===== config.mk =====
export PLATFORM = ihp-sg13g2
export DESIGN_NAME = serial_add_ctrl
export DESIGN_NICKNAME = d
export VERILOG_FILES = /design/src/rtl/serial_add_ctrl_pkg.sv /design/src/rtl/fa_bit.sv /design/src/rtl/serial_add_ctrl.sv
export SDC_FILE = /design/constraint.sdc
export NUM_CORES = 1
export LEC_CHECK = 0
export ABC_CLOCK_PERIOD_IN_PS = 1800
export BUFFER_PORTS_ARGS = -buffer_cell sg13g2_buf_1
export CORE_MARGIN = 22
export CORE_UTILIZATION = 38
export DETAILED_ROUTE_END_ITERATION = 8
export SYNTH_ARGS = -nofsm -noshare
export SYNTH_HDL_FRONTEND = slang
export SYNTH_SLANG_ARGS = --single-unit
export TNS_END_PERCENT = 30

===== constraint.sdc =====
create_clock -name clk -period 1.8 [get_ports clk]
set_input_delay 0.09 -clock clk [delete_from_list [all_inputs] [get_ports clk]]
set_output_delay 0.09 -clock clk [all_outputs]
set_load 0.03 [all_outputs]

===== src/rtl/serial_add_ctrl_pkg.sv =====
// Shared types and defaults for the bit-serial adder controller.
package serial_add_ctrl_pkg;

    localparam int DEFAULT_WIDTH = 8;

    typedef enum logic [1:0] {
        IDLE  = 2'd0,
        SHIFT = 2'd1,
        DONE  = 2'd2
    } state_t;

endpackage


===== src/rtl/fa_bit.sv =====
// One-bit full adder slice used by the serial adder datapath; purely combinational.
module fa_bit (
    input  logic x,
    input  logic y,
    input  logic ci,
    output logic s,
    output logic co
);

    assign s  = x ^ y ^ ci;
    assign co = (x & y) | (ci & (x ^ y));

endmodule


===== src/rtl/serial_add_ctrl.sv =====
// Bit-serial adder: accepts two operands plus carry-in, adds LSB-first over
// WIDTH cycles through a single full-adder slice, then holds the result.
//
// state | meaning
// ------+-----------------------------------------------------------
// IDLE  | ready for a new operation (start_ready=1)
// SHIFT | one operand bit pair per cycle through the adder slice
// DONE  | result held on sum/cout until consumer takes it
module serial_add_ctrl
    import serial_add_ctrl_pkg::*;
#(
    parameter int WIDTH = DEFAULT_WIDTH
) (
    input  logic             clk,
    input  logic             rst,
    input  logic             start_valid,
    output logic             start_ready,
    input  logic [WIDTH-1:0] a,
    input  logic [WIDTH-1:0] b,
    input  logic             cin,
    output logic             res_valid,
    input  logic             res_ready,
    output logic [WIDTH-1:0] sum,
    output logic             cout,
    output logic             busy
);

    localparam int CW = $clog2(WIDTH + 1);
    localparam logic [CW-1:0] LAST_BIT = CW'(WIDTH - 1);

    state_t           state;
    logic [WIDTH-1:0] op_a;
    logic [WIDTH-1:0] op_b;
    logic [WIDTH-1:0] res_q;
    logic [WIDTH-1:0] res_shifted;
    logic             carry_q;
    logic [CW-1:0]    cnt;
    logic             fa_sum;
    logic             fa_carry;

    fa_bit u_fa (
        .x  (op_a[0]),
        .y  (op_b[0]),
        .ci (carry_q),
        .s  (fa_sum),
        .co (fa_carry)
    );

    // Result fills from the top so after WIDTH shifts bit 0 lands at bit 0;
    // written this way so WIDTH=1 needs no special case.
    always_comb begin
        res_shifted = res_q >> 1;
        res_shifted[WIDTH-1] = fa_sum;
    end

    always_ff @(posedge clk) begin
        if (rst) begin
            state       <= IDLE;
            start_ready <= 1'b1;
            res_valid   <= 1'b0;
            busy        <= 1'b0;
            op_a        <= '0;
            op_b        <= '0;
            res_q       <= '0;
            carry_q     <= 1'b0;
            cnt         <= '0;
        end else begin
            case (state)
                IDLE: begin
                    if (start_valid) begin
                        op_a        <= a;
                        op_b        <= b;
                        carry_q     <= cin;
                        res_q       <= '0;
                        cnt         <= '0;
                        state       <= SHIFT;
                        start_ready <= 1'b0;
                        busy        <= 1'b1;
                    end
                end
                SHIFT: begin
                    op_a    <= op_a >> 1;
                    op_b    <= op_b >> 1;
                    carry_q <= fa_carry;
                    res_q   <= res_shifted;
                    // Final increment reaches WIDTH, which still fits in CW bits.
                    cnt     <= cnt + CW'(1);
                    if (cnt == LAST_BIT) begin
                        state     <= DONE;
                        res_valid <= 1'b1;
                    end
                end
                DONE: begin
                    if (res_ready) begin
                        state       <= IDLE;
                        res_valid   <= 1'b0;
                        busy        <= 1'b0;
                        start_ready <= 1'b1;
                    end
                end
                default: begin
                    state       <= IDLE;
                    start_ready <= 1'b1;
                    res_valid   <= 1'b0;
                    busy        <= 1'b0;
                end
            endcase
        end
    end

    assign sum  = res_q;
    assign cout = carry_q;

endmodule


; ---- Word level (Yosys, flattened, before mapping)
; Index checks and enable logic that the tools add are counted.
[op_classes]
multipliers = 0
div = 0
order_cmp = 0
n_addsub = 1
n_bitwise = 7
muxes = 22
reduce_logical = 6
shifts = 0
n_eq_ne = 6
[op_table]
columns = op, n
row1 = 8-bit one-hot mux with 2 select lines, 3
row2 = 8-bit two-way mux, 3
row3 = 1-bit one-hot mux with 3 select lines, 3
row4 = 3-bit AND reduction, 3
row5 = 4-bit one-hot mux with 2 select lines, 1
row6 = 1-bit two-way mux, 6
row7 = 2-bit two-way mux, 3
row8 = 2-bit inequality test (second input constant), 3
row9 = 2-bit one-hot mux with 3 select lines, 1
row10 = 4-bit by 1-bit adder with 4-bit output (second input constant), 1
row11 = 4-bit by 3-bit == test with 1-bit output (second input constant), 1
row12 = 4-bit two-way mux, 1
row13 = 1-bit AND, 2
row14 = 2-bit by 1-bit == test with 1-bit output (second input constant), 1
row15 = 2-bit == test (second input constant), 1
row16 = 2-bit zero test, 1
row17 = 1-bit NOT, 2
row18 = 1-bit one-hot mux with 2 select lines, 1
row19 = 2-bit AND reduction, 1
row20 = 2-bit nonzero test, 1
row21 = 1-bit bitwise XOR, 2
row22 = 1-bit bitwise OR, 1
[word_totals]
word_cells = 51
latchBits = 0
memories = 0
rom_bits = 0
reg_bits = 34
inputBits = 21
ramBits = 0

; ---- Depth between registers and ports, before layout
; Gate-level depths: netlist of the first run.
[logic_depth]
word_depth = 4
ltp_mapped = 6
depth_no_buf = 4

; ---- Hierarchy
; From an unflattened synthesis of the first run, not the netlist that was laid out.
[unflattened]
cells_unflattened = 171
area_unflattened_um2 = 3038.6
[by_module_without_submodules]
columns = mod, area_each_um2, cells_each, n_inst, seq_area_each_um2
row1 = serial_add_ctrl, 2986.0, 166, 1, 1665.6
row2 = fa_bit, 52.6, 5, 1, 0.0

; ---- Least setup slack after synthesis of the first run
; No wires, ideal clock.
[synth_timing]
path_type = register to register
startpoint = reg state[0]
endpoint = reg op_a[6]
setup_slack_ns = 0.952
stages_incl_launch_ff = 7
arrival_ns = 0.710
required_ns = 1.662
path_buffers = 3
path_cell_list = dfrbpq_1 -> buf_8 -> o21ai_1 -> buf_8 -> buf_16 -> a21oi_2 -> a221oi_1
[synth_between]
elab_chain_len = 3
elab_cells_between_ends = 6
cone_classes = 2 x eq/ne / 1 x mux / 3 x reduce/logical
[synth_lines]
columns = item, line_no
row1 = "start, declared", serial_add_ctrl.sv:31  ; state_t state;
row2 = "start signal, assigned", serial_add_ctrl.sv:58  ; state <= IDLE;
row3 = "start signal, assigned", serial_add_ctrl.sv:76  ; state <= SHIFT;
row4 = "start signal, assigned", serial_add_ctrl.sv:89  ; state <= DONE;
row5 = 2-bit by 1-bit == test with 1-bit output / 2-bit zero test (equally long branches), serial_add_ctrl.sv:68  ; case (state)
row6 = 2-bit nonzero test (no source line) / 2-bit inequality test (equally long branches), --
row7 = 2-bit AND reduction (no source line), --
row8 = "end signal, assigned", serial_add_ctrl.sv:82  ; op_a <= op_a >> 1;
row9 = "end, declared", serial_add_ctrl.sv:32  ; logic [WIDTH-1:0] op_a;
; Several ways; a longest one is shown, not always the timed one.
; A chain may end at the register's enable or synchronous reset.

; ---- Worst setup path after layout of the first run
[layout_timing]
startpoint = reg state[1]
endpoint = reg op_b[2]
[layout_between]
elab_chain_len = 3
elab_cells_between_ends = 6
cone_classes = 2 x eq/ne / 1 x mux / 3 x reduce/logical
[layout_lines]
columns = item, line_no
row1 = 2-bit by 1-bit == test with 1-bit output / 2-bit zero test (equally long branches), serial_add_ctrl.sv:68
row2 = 2-bit nonzero test (no source line) / 2-bit inequality test (equally long branches), --
row3 = 2-bit AND reduction (no source line), --
row4 = "end signal, assigned", serial_add_ctrl.sv:83  ; op_b <= op_b >> 1;
row5 = "end, declared", serial_add_ctrl.sv:33  ; logic [WIDTH-1:0] op_b;
; Several ways; a longest one is shown, not always the timed one.

==> results.ini, run 1 <==
[grt]
grtUsageTotal = 0.04714
grt_remaining_overflow = 0
busiest_layer = Metal2
grt_max_degree = 9
grt_pass1_wl_um = 8928
gr-usage-metal4 = 0
grt_pass1_vias = 1469
metal2_usage = 0.1193
grt_use_metal3 = 0.07484
grt_antenna_before_repair = 0

[floorplanning]
die_width_um = 133.8
rows = 23
fp.dieH_um = 133.8
initial_core_util = 0.3950
core_area_um2 = 7762
die_area_um2 = 17910
io_pins = 33
tap_cells = 0

[timing]
hold_viol = 0
max_slew_margin = 0.8587
clock_skew_ps = 6.600
period_minus_slack_ps = 1230
fmax_mhz = 813.0
drv_fanout = 0
setup_viol = 0
tns_ps = 0
fin_crit_sh = 0.6834
worstMarginPinSlew_ps = 354.3
rsz0062_at_grt = no
drv_slew = 0

[pwr]
power_mw = 1.590
leakagePower_nw = 270.2
p_per_area_nw_per_um2 = 439.0
vdd_drop_max_mv = 4.797

[clocking]
cts-root-buf = buf_4
cts_tree = built
post-cts-setup-buffer-count = 0
clk_pin_slew_ps = 40
htree_levels = 3
cts_hold_buf = 0
cts-resized-gates = 0
clk_latency_ps = 230
numCtsBuffers = 9
clock-sinks = 34
cts.path.max_buffers = 2

[synthesis]
synth_most_common_cell = dfrbpq_1
synthFlopType = dfrbpq_1
synth_common_cells = dfrbpq_1, nor2_1, nand2_1
synthXorXnorAreaFrac = 0.009469
syn_inst = 169
synth-seq-cells = 34
ys_types = 24
synth.avg_cell_area_um2 = 18.14
yosysSeqAreaShare = 0.5433
synth_area_leaders = dfrbpq_1, a221oi_1, nor2_1
synth_mux_area_frac = 0.01775
synth_area_leader_cell = dfrbpq_1
synth_comb_area_leader = compound AO/OA/AOI/OAI gates
synth-compound-area-share = 0.1999
syn_area_um2 = 3066
yosysTopAreaCellShare = 0.5433
synth_warnings = 1
yosys.area_share.simple = 0.1278

[drt]
vias = 1370
wl_per_cell_um = 21.49
drcViolationCount = 0
wl_um = 5480
firstDrtPassIters = 4
final_antenna_net_count = 0
viasPerCell = 5.373
drt-initial-drc-count = 84

[finish]
nNetsFinal = 272
final_util = 0.4666
fillerInstances = 471
syn2layout_area_growth_pct = 18.11
antenna_cells = 0
final_layout_size_suffix_gt1_frac = 0.09020

[place]
hpwl_um = 4275
portBuffers = 32
routabilityCongestion = 0.4916

[run_status]
status = completed

[critical_path]
cpPeakStageDelay_ps = 260
worstPathRequired_ps = 1870
critPathLaunchType = flip-flop
arrival_ps = 1300
worst-path-buf-inv = 3
critPathKind = reg -> reg
worstPathMaxFanout = 8
cp_cell_sequence = inv_1, o21ai_1, buf_2, buf_2, a21oi_2, a221oi_1
cpMostUsedCell = buf_2
end_kind = flip-flop
critPathTopFamily = buffers and inverters
cp_slowest_cell = dfrbpq_1

[job]
drv_cap = 0

[worst_hold_path]
min_path_type = in -> reg

report_power, final:
group	internal [mW]	switching (mW)	total, mW
Combinational	0.0479	0.0799	0.128
Sequential	1.06	0.0183	1.08
Clock	0.193	0.186	0.379
worst paths after layout:
kind / startpoint / endpoint / slack [ps] / depth (start not counted)
worst min-delay path: a[2] / op_a[2] / 40 / 3
worst max register to register: state[1] / op_b[2] / 570 / 6
worst min register to register: op_b[6] / op_b[6] / 310 / 2
worst max-delay path: state[1] / op_b[2] / 570 / 6
cells in the final DEF (no fill, tap or decap):
cell type	netlist	layout
nand2b_2	1	1
o21ai_1	4	4
buf_1	5	48
nand3_1	1	1
mux2_1	3	3
inv_1	15	21
nand2_1	17	17
buf_4	1	9
buf_2	1	3
nor2b_2	1	1
tiehi	1	34
nand2b_1	2	2
a21oi_2	9	9
and2_1	2	2
dfrbpq_1	34	34
nor2_1	22	22
a21oi_1	10	10
a22oi_1	14	14
xnor2_1	2	2
nor2b_1	1	1
a221oi_1	14	14
nor3_1	3	3
per-layer routing:
layer | up-vias | wire (um)
Metal5 | - | 0
Metal4 | 0 | 70
Metal1 | 752 | -
Metal2 | 604 | 2971
Metal3 | 14 | 2439
worst min-delay path, stage by stage:
cell and delay (ps):
buf_1 50, nand2_1 30, a221oi_1 50
layout make-up:
type,count,area [um2],area share
flip-flops and latches,34,1666,0.4599
clock inverters,6,32.66,0.009018
multi-input cells,106,1089,0.3006
inverters,15,81.65,0.02255
repair buffers,51,375.6,0.1037
tie cells,34,246.8,0.06814
clock buffers,9,130.6,0.03607
state kept, by name, summed over array words and instances, names as in the netlist:
register     cells
op_a             8
busy             1
state            2
sum              8
res_valid        1
cnt              4
op_b             8
start_ready      1
cout             1
logic make-up after synthesis:
group / count (synthesis)
AOI/OAI and AO/OA: 51
and+or+nand+nor: 50
DFF: 34
buffers and inverters: 28
muxes: 3
xor gates and xnor gates: 2
other: 1
through the flow:
| step | instance area, um2 | hold WS, ps | cells | setup WS (ps) |
|---|---|---|---|---|
| after detailed placement | 3458 | 272.1 | 240 | 617.6 |
| after CTS | 3622 | 26.74 | 255 | 568.1 |
| final | 3622 | 39.00 | 255 | 569.9 |
| after floorplan | 3306 | 200.6 | 202 | 951.9 |
| after global placement | 3458 | 270.5 | 240 | 673.5 |
| after global routing | 3622 | 27.39 | 255 | 455.2 |
(Power assumes the default switching activity.)
==> run 2, diff against run 1 <==
--- a/config.mk
+++ b/config.mk
@@ -5,7 +5,7 @@
 export SDC_FILE = /design/constraint.sdc
 export NUM_CORES = 1
 export LEC_CHECK = 0
-export ABC_CLOCK_PERIOD_IN_PS = 1800
+export ABC_CLOCK_PERIOD_IN_PS = 1200
 export BUFFER_PORTS_ARGS = -buffer_cell sg13g2_buf_1
 export CORE_MARGIN = 22
 export CORE_UTILIZATION = 38
==> constraint.sdc (replaced) <==
create_clock -name clk -period 1.2 [get_ports clk]
set_input_delay 0.06 -clock clk [delete_from_list [all_inputs] [get_ports clk]]
set_output_delay 0.06 -clock clk [all_outputs]
set_load 0.03 [all_outputs]
==> run 2 against run 1 <==
  * Count of clock-buffer cells in the layout unchanged
  * Register-to-register slack worse by 420 ps
  * Clock power up 53%
  * Via count down 1.5%
  * Highest routed layer unchanged
  * Final area up 4.3%
  * First-iteration DRC count down 8.3%
  * Cell count up 2.0%
  * Critical path depth down 2
  * Largest power group unchanged
  * Total power up 52%
  * Sequential power up 51%
  * Combinational power up 69%
  * Utilization up 2.0 points
==> results.ini, run 2 (synthesis gave the netlist of run 1 again) <==
[clocking]
clk_pin_slew_ps = 40
cts-resized-gates = 0
cts.path.max_buffers = 2
cts-root-buf = buf_4
htree_levels = 3
clk_latency_ps = 230
numCtsBuffers = 9
cts_tree = built
clock-sinks = 34

[place]
hpwl_um = 4203
routabilityCongestion = 0.4882
placed_area_um2 = 3531
dp_cells = 239
portBuffers = 32
post-place-ws_ps = 98.76

[timing]
rsz0062_at_grt = no
setup_viol = 0
worstMarginPinSlew_ps = 248.7
drv_slew = 0
max_slew_margin = 0.9008
period_minus_slack_ps = 1048
fmax_mhz = 954.0
drv_fanout = 0
fin_ws_ps = 151.7
tns_ps = 0
hold_viol = 0
fin_crit_sh = 0.8736
clock_skew_ps = 4.407

[finish]
syn2layout_area_growth_pct = 23.14
final_util = 0.4864
layout_common_cells = buf_1, dfrbpq_1, tiehi
antenna_cells = 0
nNetsFinal = 277
final_common_cell = buf_1
instances_no_fill = 260
fillerInstances = 497
final_layout_size_suffix_gt1_frac = 0.1077
final_cell_area_um2 = 3776

[drt]
viasPerCell = 5.192
drt-initial-drc-count = 77
wl_per_cell_um = 20.85
firstDrtPassIters = 4
final_antenna_net_count = 0
vias = 1350
drcViolationCount = 0
wl_um = 5422

[grt]
grtUsageTotal = 0.04474
grt_pass1_vias = 1400
grt_remaining_overflow = 0
grt_pass1_wl_um = 8553
grt_max_degree = 9
grt_antenna_before_repair = 0

[critical_path]
cpPeakStageDelay_ps = 290
reg2reg_depth = 4
arrival_ps = 1120
worstPathRequired_ps = 1280
end_kind = flip-flop
critPathKind = reg -> reg
critPathLaunchType = flip-flop
cp_slowest_cell = nor2b_2
worstPathMaxFanout = 8
cp_cell_sequence = nor2b_2, buf_8, a21oi_1, a221oi_1

[job]
drv_cap = 0

[worst_hold_path]
min_path_type = in -> reg
min_path_cells = 3

[floorplanning]
core_area_um2 = 7762
die_width_um = 133.8
rows = 23
initial_core_util = 0.3950
die_area_um2 = 17910
fp.dieH_um = 133.8
tap_cells = 0
io_pins = 33

[pwr]
vdd_drop_max_mv = 7.171
leakagePower_nw = 258.3
p_per_area_nw_per_um2 = 640.7

[run_status]
status = completed

## run 2: changes by cell type in the layout (fill, tap and decap cells not counted)
cell	delta
dlygate4sd3_1	+4
buf_8	+5
buf_1	-4
## run 2: stage by stage
stage / hold slack (ps) / total power, mW
2_1_floorplan: 170.6 / 1.799
3_3_place_gp: 238.8 / 1.848
5_1_grt: 0.6914 / 2.515
6_report: 11.23 / 2.419
4_1_cts: 2.277 / 2.431
3_5_place_dp: 240.6 / 1.850
## run 2: per-layer routing
metal,GRT usage,wire [um],share of wire
Metal2,0.1156,3092,0.57
Metal3,0.06925,2314,0.43
Metal5,0,0,0
Metal4,0,15,0.0028
## run 2: final timing paths
path,end,start,slack (ps)
max,op_a[2],state[0],150
min,op_b[6],b[6],10
max reg2reg,op_a[2],state[0],150
min reg2reg,op_b[6],op_b[6],310
## run 2: critical path, delay by kind of cell, from the launching register on
kind,cells,cell delay (ps)
AND/OR/NAND/NOR,1,290
flip-flops,1,240
AO/OA/AOI/OAI,2,210
buffers and inverters,1,160
## run 2: layout make-up
cell class | count | area [um2] | share of cell area
sequential | 34 | 1666 | 0.4411
multi-input combinational | 106 | 1089 | 0.2883
timing repair buffer | 56 | 529.8 | 0.1403
tie | 34 | 246.8 | 0.06535
clock buffer | 9 | 130.6 | 0.03460
inverter | 15 | 81.65 | 0.02162
clock inverter | 6 | 32.66 | 0.008650
## run 2: what timing repair did
action | CTS | global route
endpoints found under the hold margin | 1 | 3
setup buffers | 0 | 2
hold buffers | 1 | 3
setup endpoints to repair | 0 | 1
## run 2: power by group
part / internal, mW / switching, mW / total, mW
clock: 0.290 / 0.288 / 0.578
sequential: 1.60 / 0.0282 / 1.63
combinational: 0.0964 / 0.120 / 0.216
==> run 3, diff against run 2 <==
--- a/config.mk
+++ b/config.mk
@@ -7,9 +7,13 @@
 export LEC_CHECK = 0
 export ABC_CLOCK_PERIOD_IN_PS = 1200
 export BUFFER_PORTS_ARGS = -buffer_cell sg13g2_buf_1
+export CELL_PAD_IN_SITES_DETAIL_PLACEMENT = 1
+export CELL_PAD_IN_SITES_GLOBAL_PLACEMENT = 1
 export CORE_MARGIN = 22
 export CORE_UTILIZATION = 38
 export DETAILED_ROUTE_END_ITERATION = 8
+export GPL_TIMING_DRIVEN = 0
+export PLACE_DENSITY_LB_ADDON = 0.1
 export SYNTH_ARGS = -nofsm -noshare
 export SYNTH_HDL_FRONTEND = slang
 export SYNTH_SLANG_ARGS = --single-unit
==> run 3 against run 2 <==
  * Total power up 1.8%
  * Cell count up 3.1%
  * Register-to-register slack worse by 70 ps
  * Utilization up 1.9 points
  * Sequential cell count unchanged
  * Critical path depth up 4
  * Count of clock-buffer cells in the layout unchanged
  * Final area up 3.9%
  * Sequential share of layout area down 1.7 points
  * First-iteration DRC count down 19%
  * Via count up 6.4%
==> results.ini, run 3 (synthesis gave the netlist of run 1 again) <==
[timing]
worstMarginPinSlew_ps = 176.5
drv_fanout = 0
drv_slew = 0
holdWs_ps = 14.36
max_slew_margin = 0.9296
clock_skew_ps = 3.787
fmax_mhz = 896.6
fin_crit_sh = 0.9294
tns_ps = 0
setup_viol = 0
period_minus_slack_ps = 1115
hold_viol = 0
fin_ws_ps = 84.69
rsz0062_at_grt = no

[critical_path]
worstPathMaxFanout = 8
critPathKind = reg -> reg
arrival_ps = 1210
critPathLaunchType = flip-flop
worstPathRequired_ps = 1300
end_kind = flip-flop

[clocking]
clk_pin_slew_ps = 40
numCtsBuffers = 9
clk_latency_ps = 230
cts-root-buf = buf_4
cts.path.max_buffers = 2
clock-sinks = 34
cts_tree = built
htree_levels = 3

[grt]
grt_pass1_wl_um = 10180
grt_max_degree = 9
grt_antenna_before_repair = 0
grtUsageTotal = 0.05281
grt_remaining_overflow = 0
grt_pass1_vias = 1538

[finish]
antenna_cells = 0
instances_no_fill = 268
syn2layout_area_growth_pct = 27.93
final_layout_size_suffix_gt1_frac = 0.1381
layout_common_cells = buf_1, dfrbpq_1, tiehi
final_util = 0.5054
nNetsFinal = 285
final_common_cell = buf_1
final_cell_area_um2 = 3923

[worst_hold_path]
min_path_type = in -> reg

[place]
hpwl_um = 5134
post-place-ws_ps = -220.3
routabilityCongestion = 0.4997
placed_area_um2 = 3611
portBuffers = 31
dp_cells = 244

[drt]
viasPerCell = 5.358
drcViolationCount = 0
wl_per_cell_um = 24.11
drt-initial-drc-count = 62
firstDrtPassIters = 4
final_antenna_net_count = 0
wl_um = 6462
vias = 1436

[run_status]
status = completed

[floorplanning]
die_width_um = 133.8
fp.dieH_um = 133.8
tap_cells = 0
rows = 23
io_pins = 33
initial_core_util = 0.3950
die_area_um2 = 17910
core_area_um2 = 7762

[pwr]
vdd_drop_max_mv = 5.687
power_mw = 2.463
p_per_area_nw_per_um2 = 627.8
leakagePower_nw = 233.6

[job]
drv_cap = 0

## run 3: final timing paths
kind	start	end	slack, ps	cells after the start
hold reg to reg	op_a[1]	op_a[1]	310	2
hold / removal	a[5]	op_a[5]	10	3
setup / recovery	state[0]	cnt[3]	80	8
setup reg to reg	state[0]	cnt[3]	80	8
## run 3: layout make-up
type	instances	area [um2]
Buffer	13	223.2
Clock buffer	9	130.6
Clock inverter	6	32.66
Fill cell	551	3839
Inverter	15	81.65
Multi-Input combinational cell	106	1089
Sequential cell	34	1666
Tie cell	34	246.8
Timing Repair Buffer	51	453.6
## run 3: power by group
group / switching [mW] / internal, mW
clock network: 0.289 / 0.290
registers: 0.0270 / 1.60
logic: 0.138 / 0.121
total: 0.455 / 2.01
## run 3: critical path, stage by stage, from the launching register on
cell,delay [ps]
dfrbpq_1,190
buf_8,80
buf_4,90
o21ai_1,140
buf_8,120
buf_8,70
buf_2,120
a22oi_1,90
a21oi_1,80
## run 3: timing repair
action,4_1_cts,5_1_grt
pin swaps,1,3
setup buffers,2,4
resized for setup,10,4
hold buffers,1,2
endpoints found under the hold margin,1,2
endpoints found under the setup margin,26,9
## run 3: layer usage
metal,global-route usage,wire [um],up-vias
Metal1,-,-,782
Metal2,0.1377,3780,652
Metal3,0.08082,2674,2
Metal4,0,7,0
Metal5,0,0,-
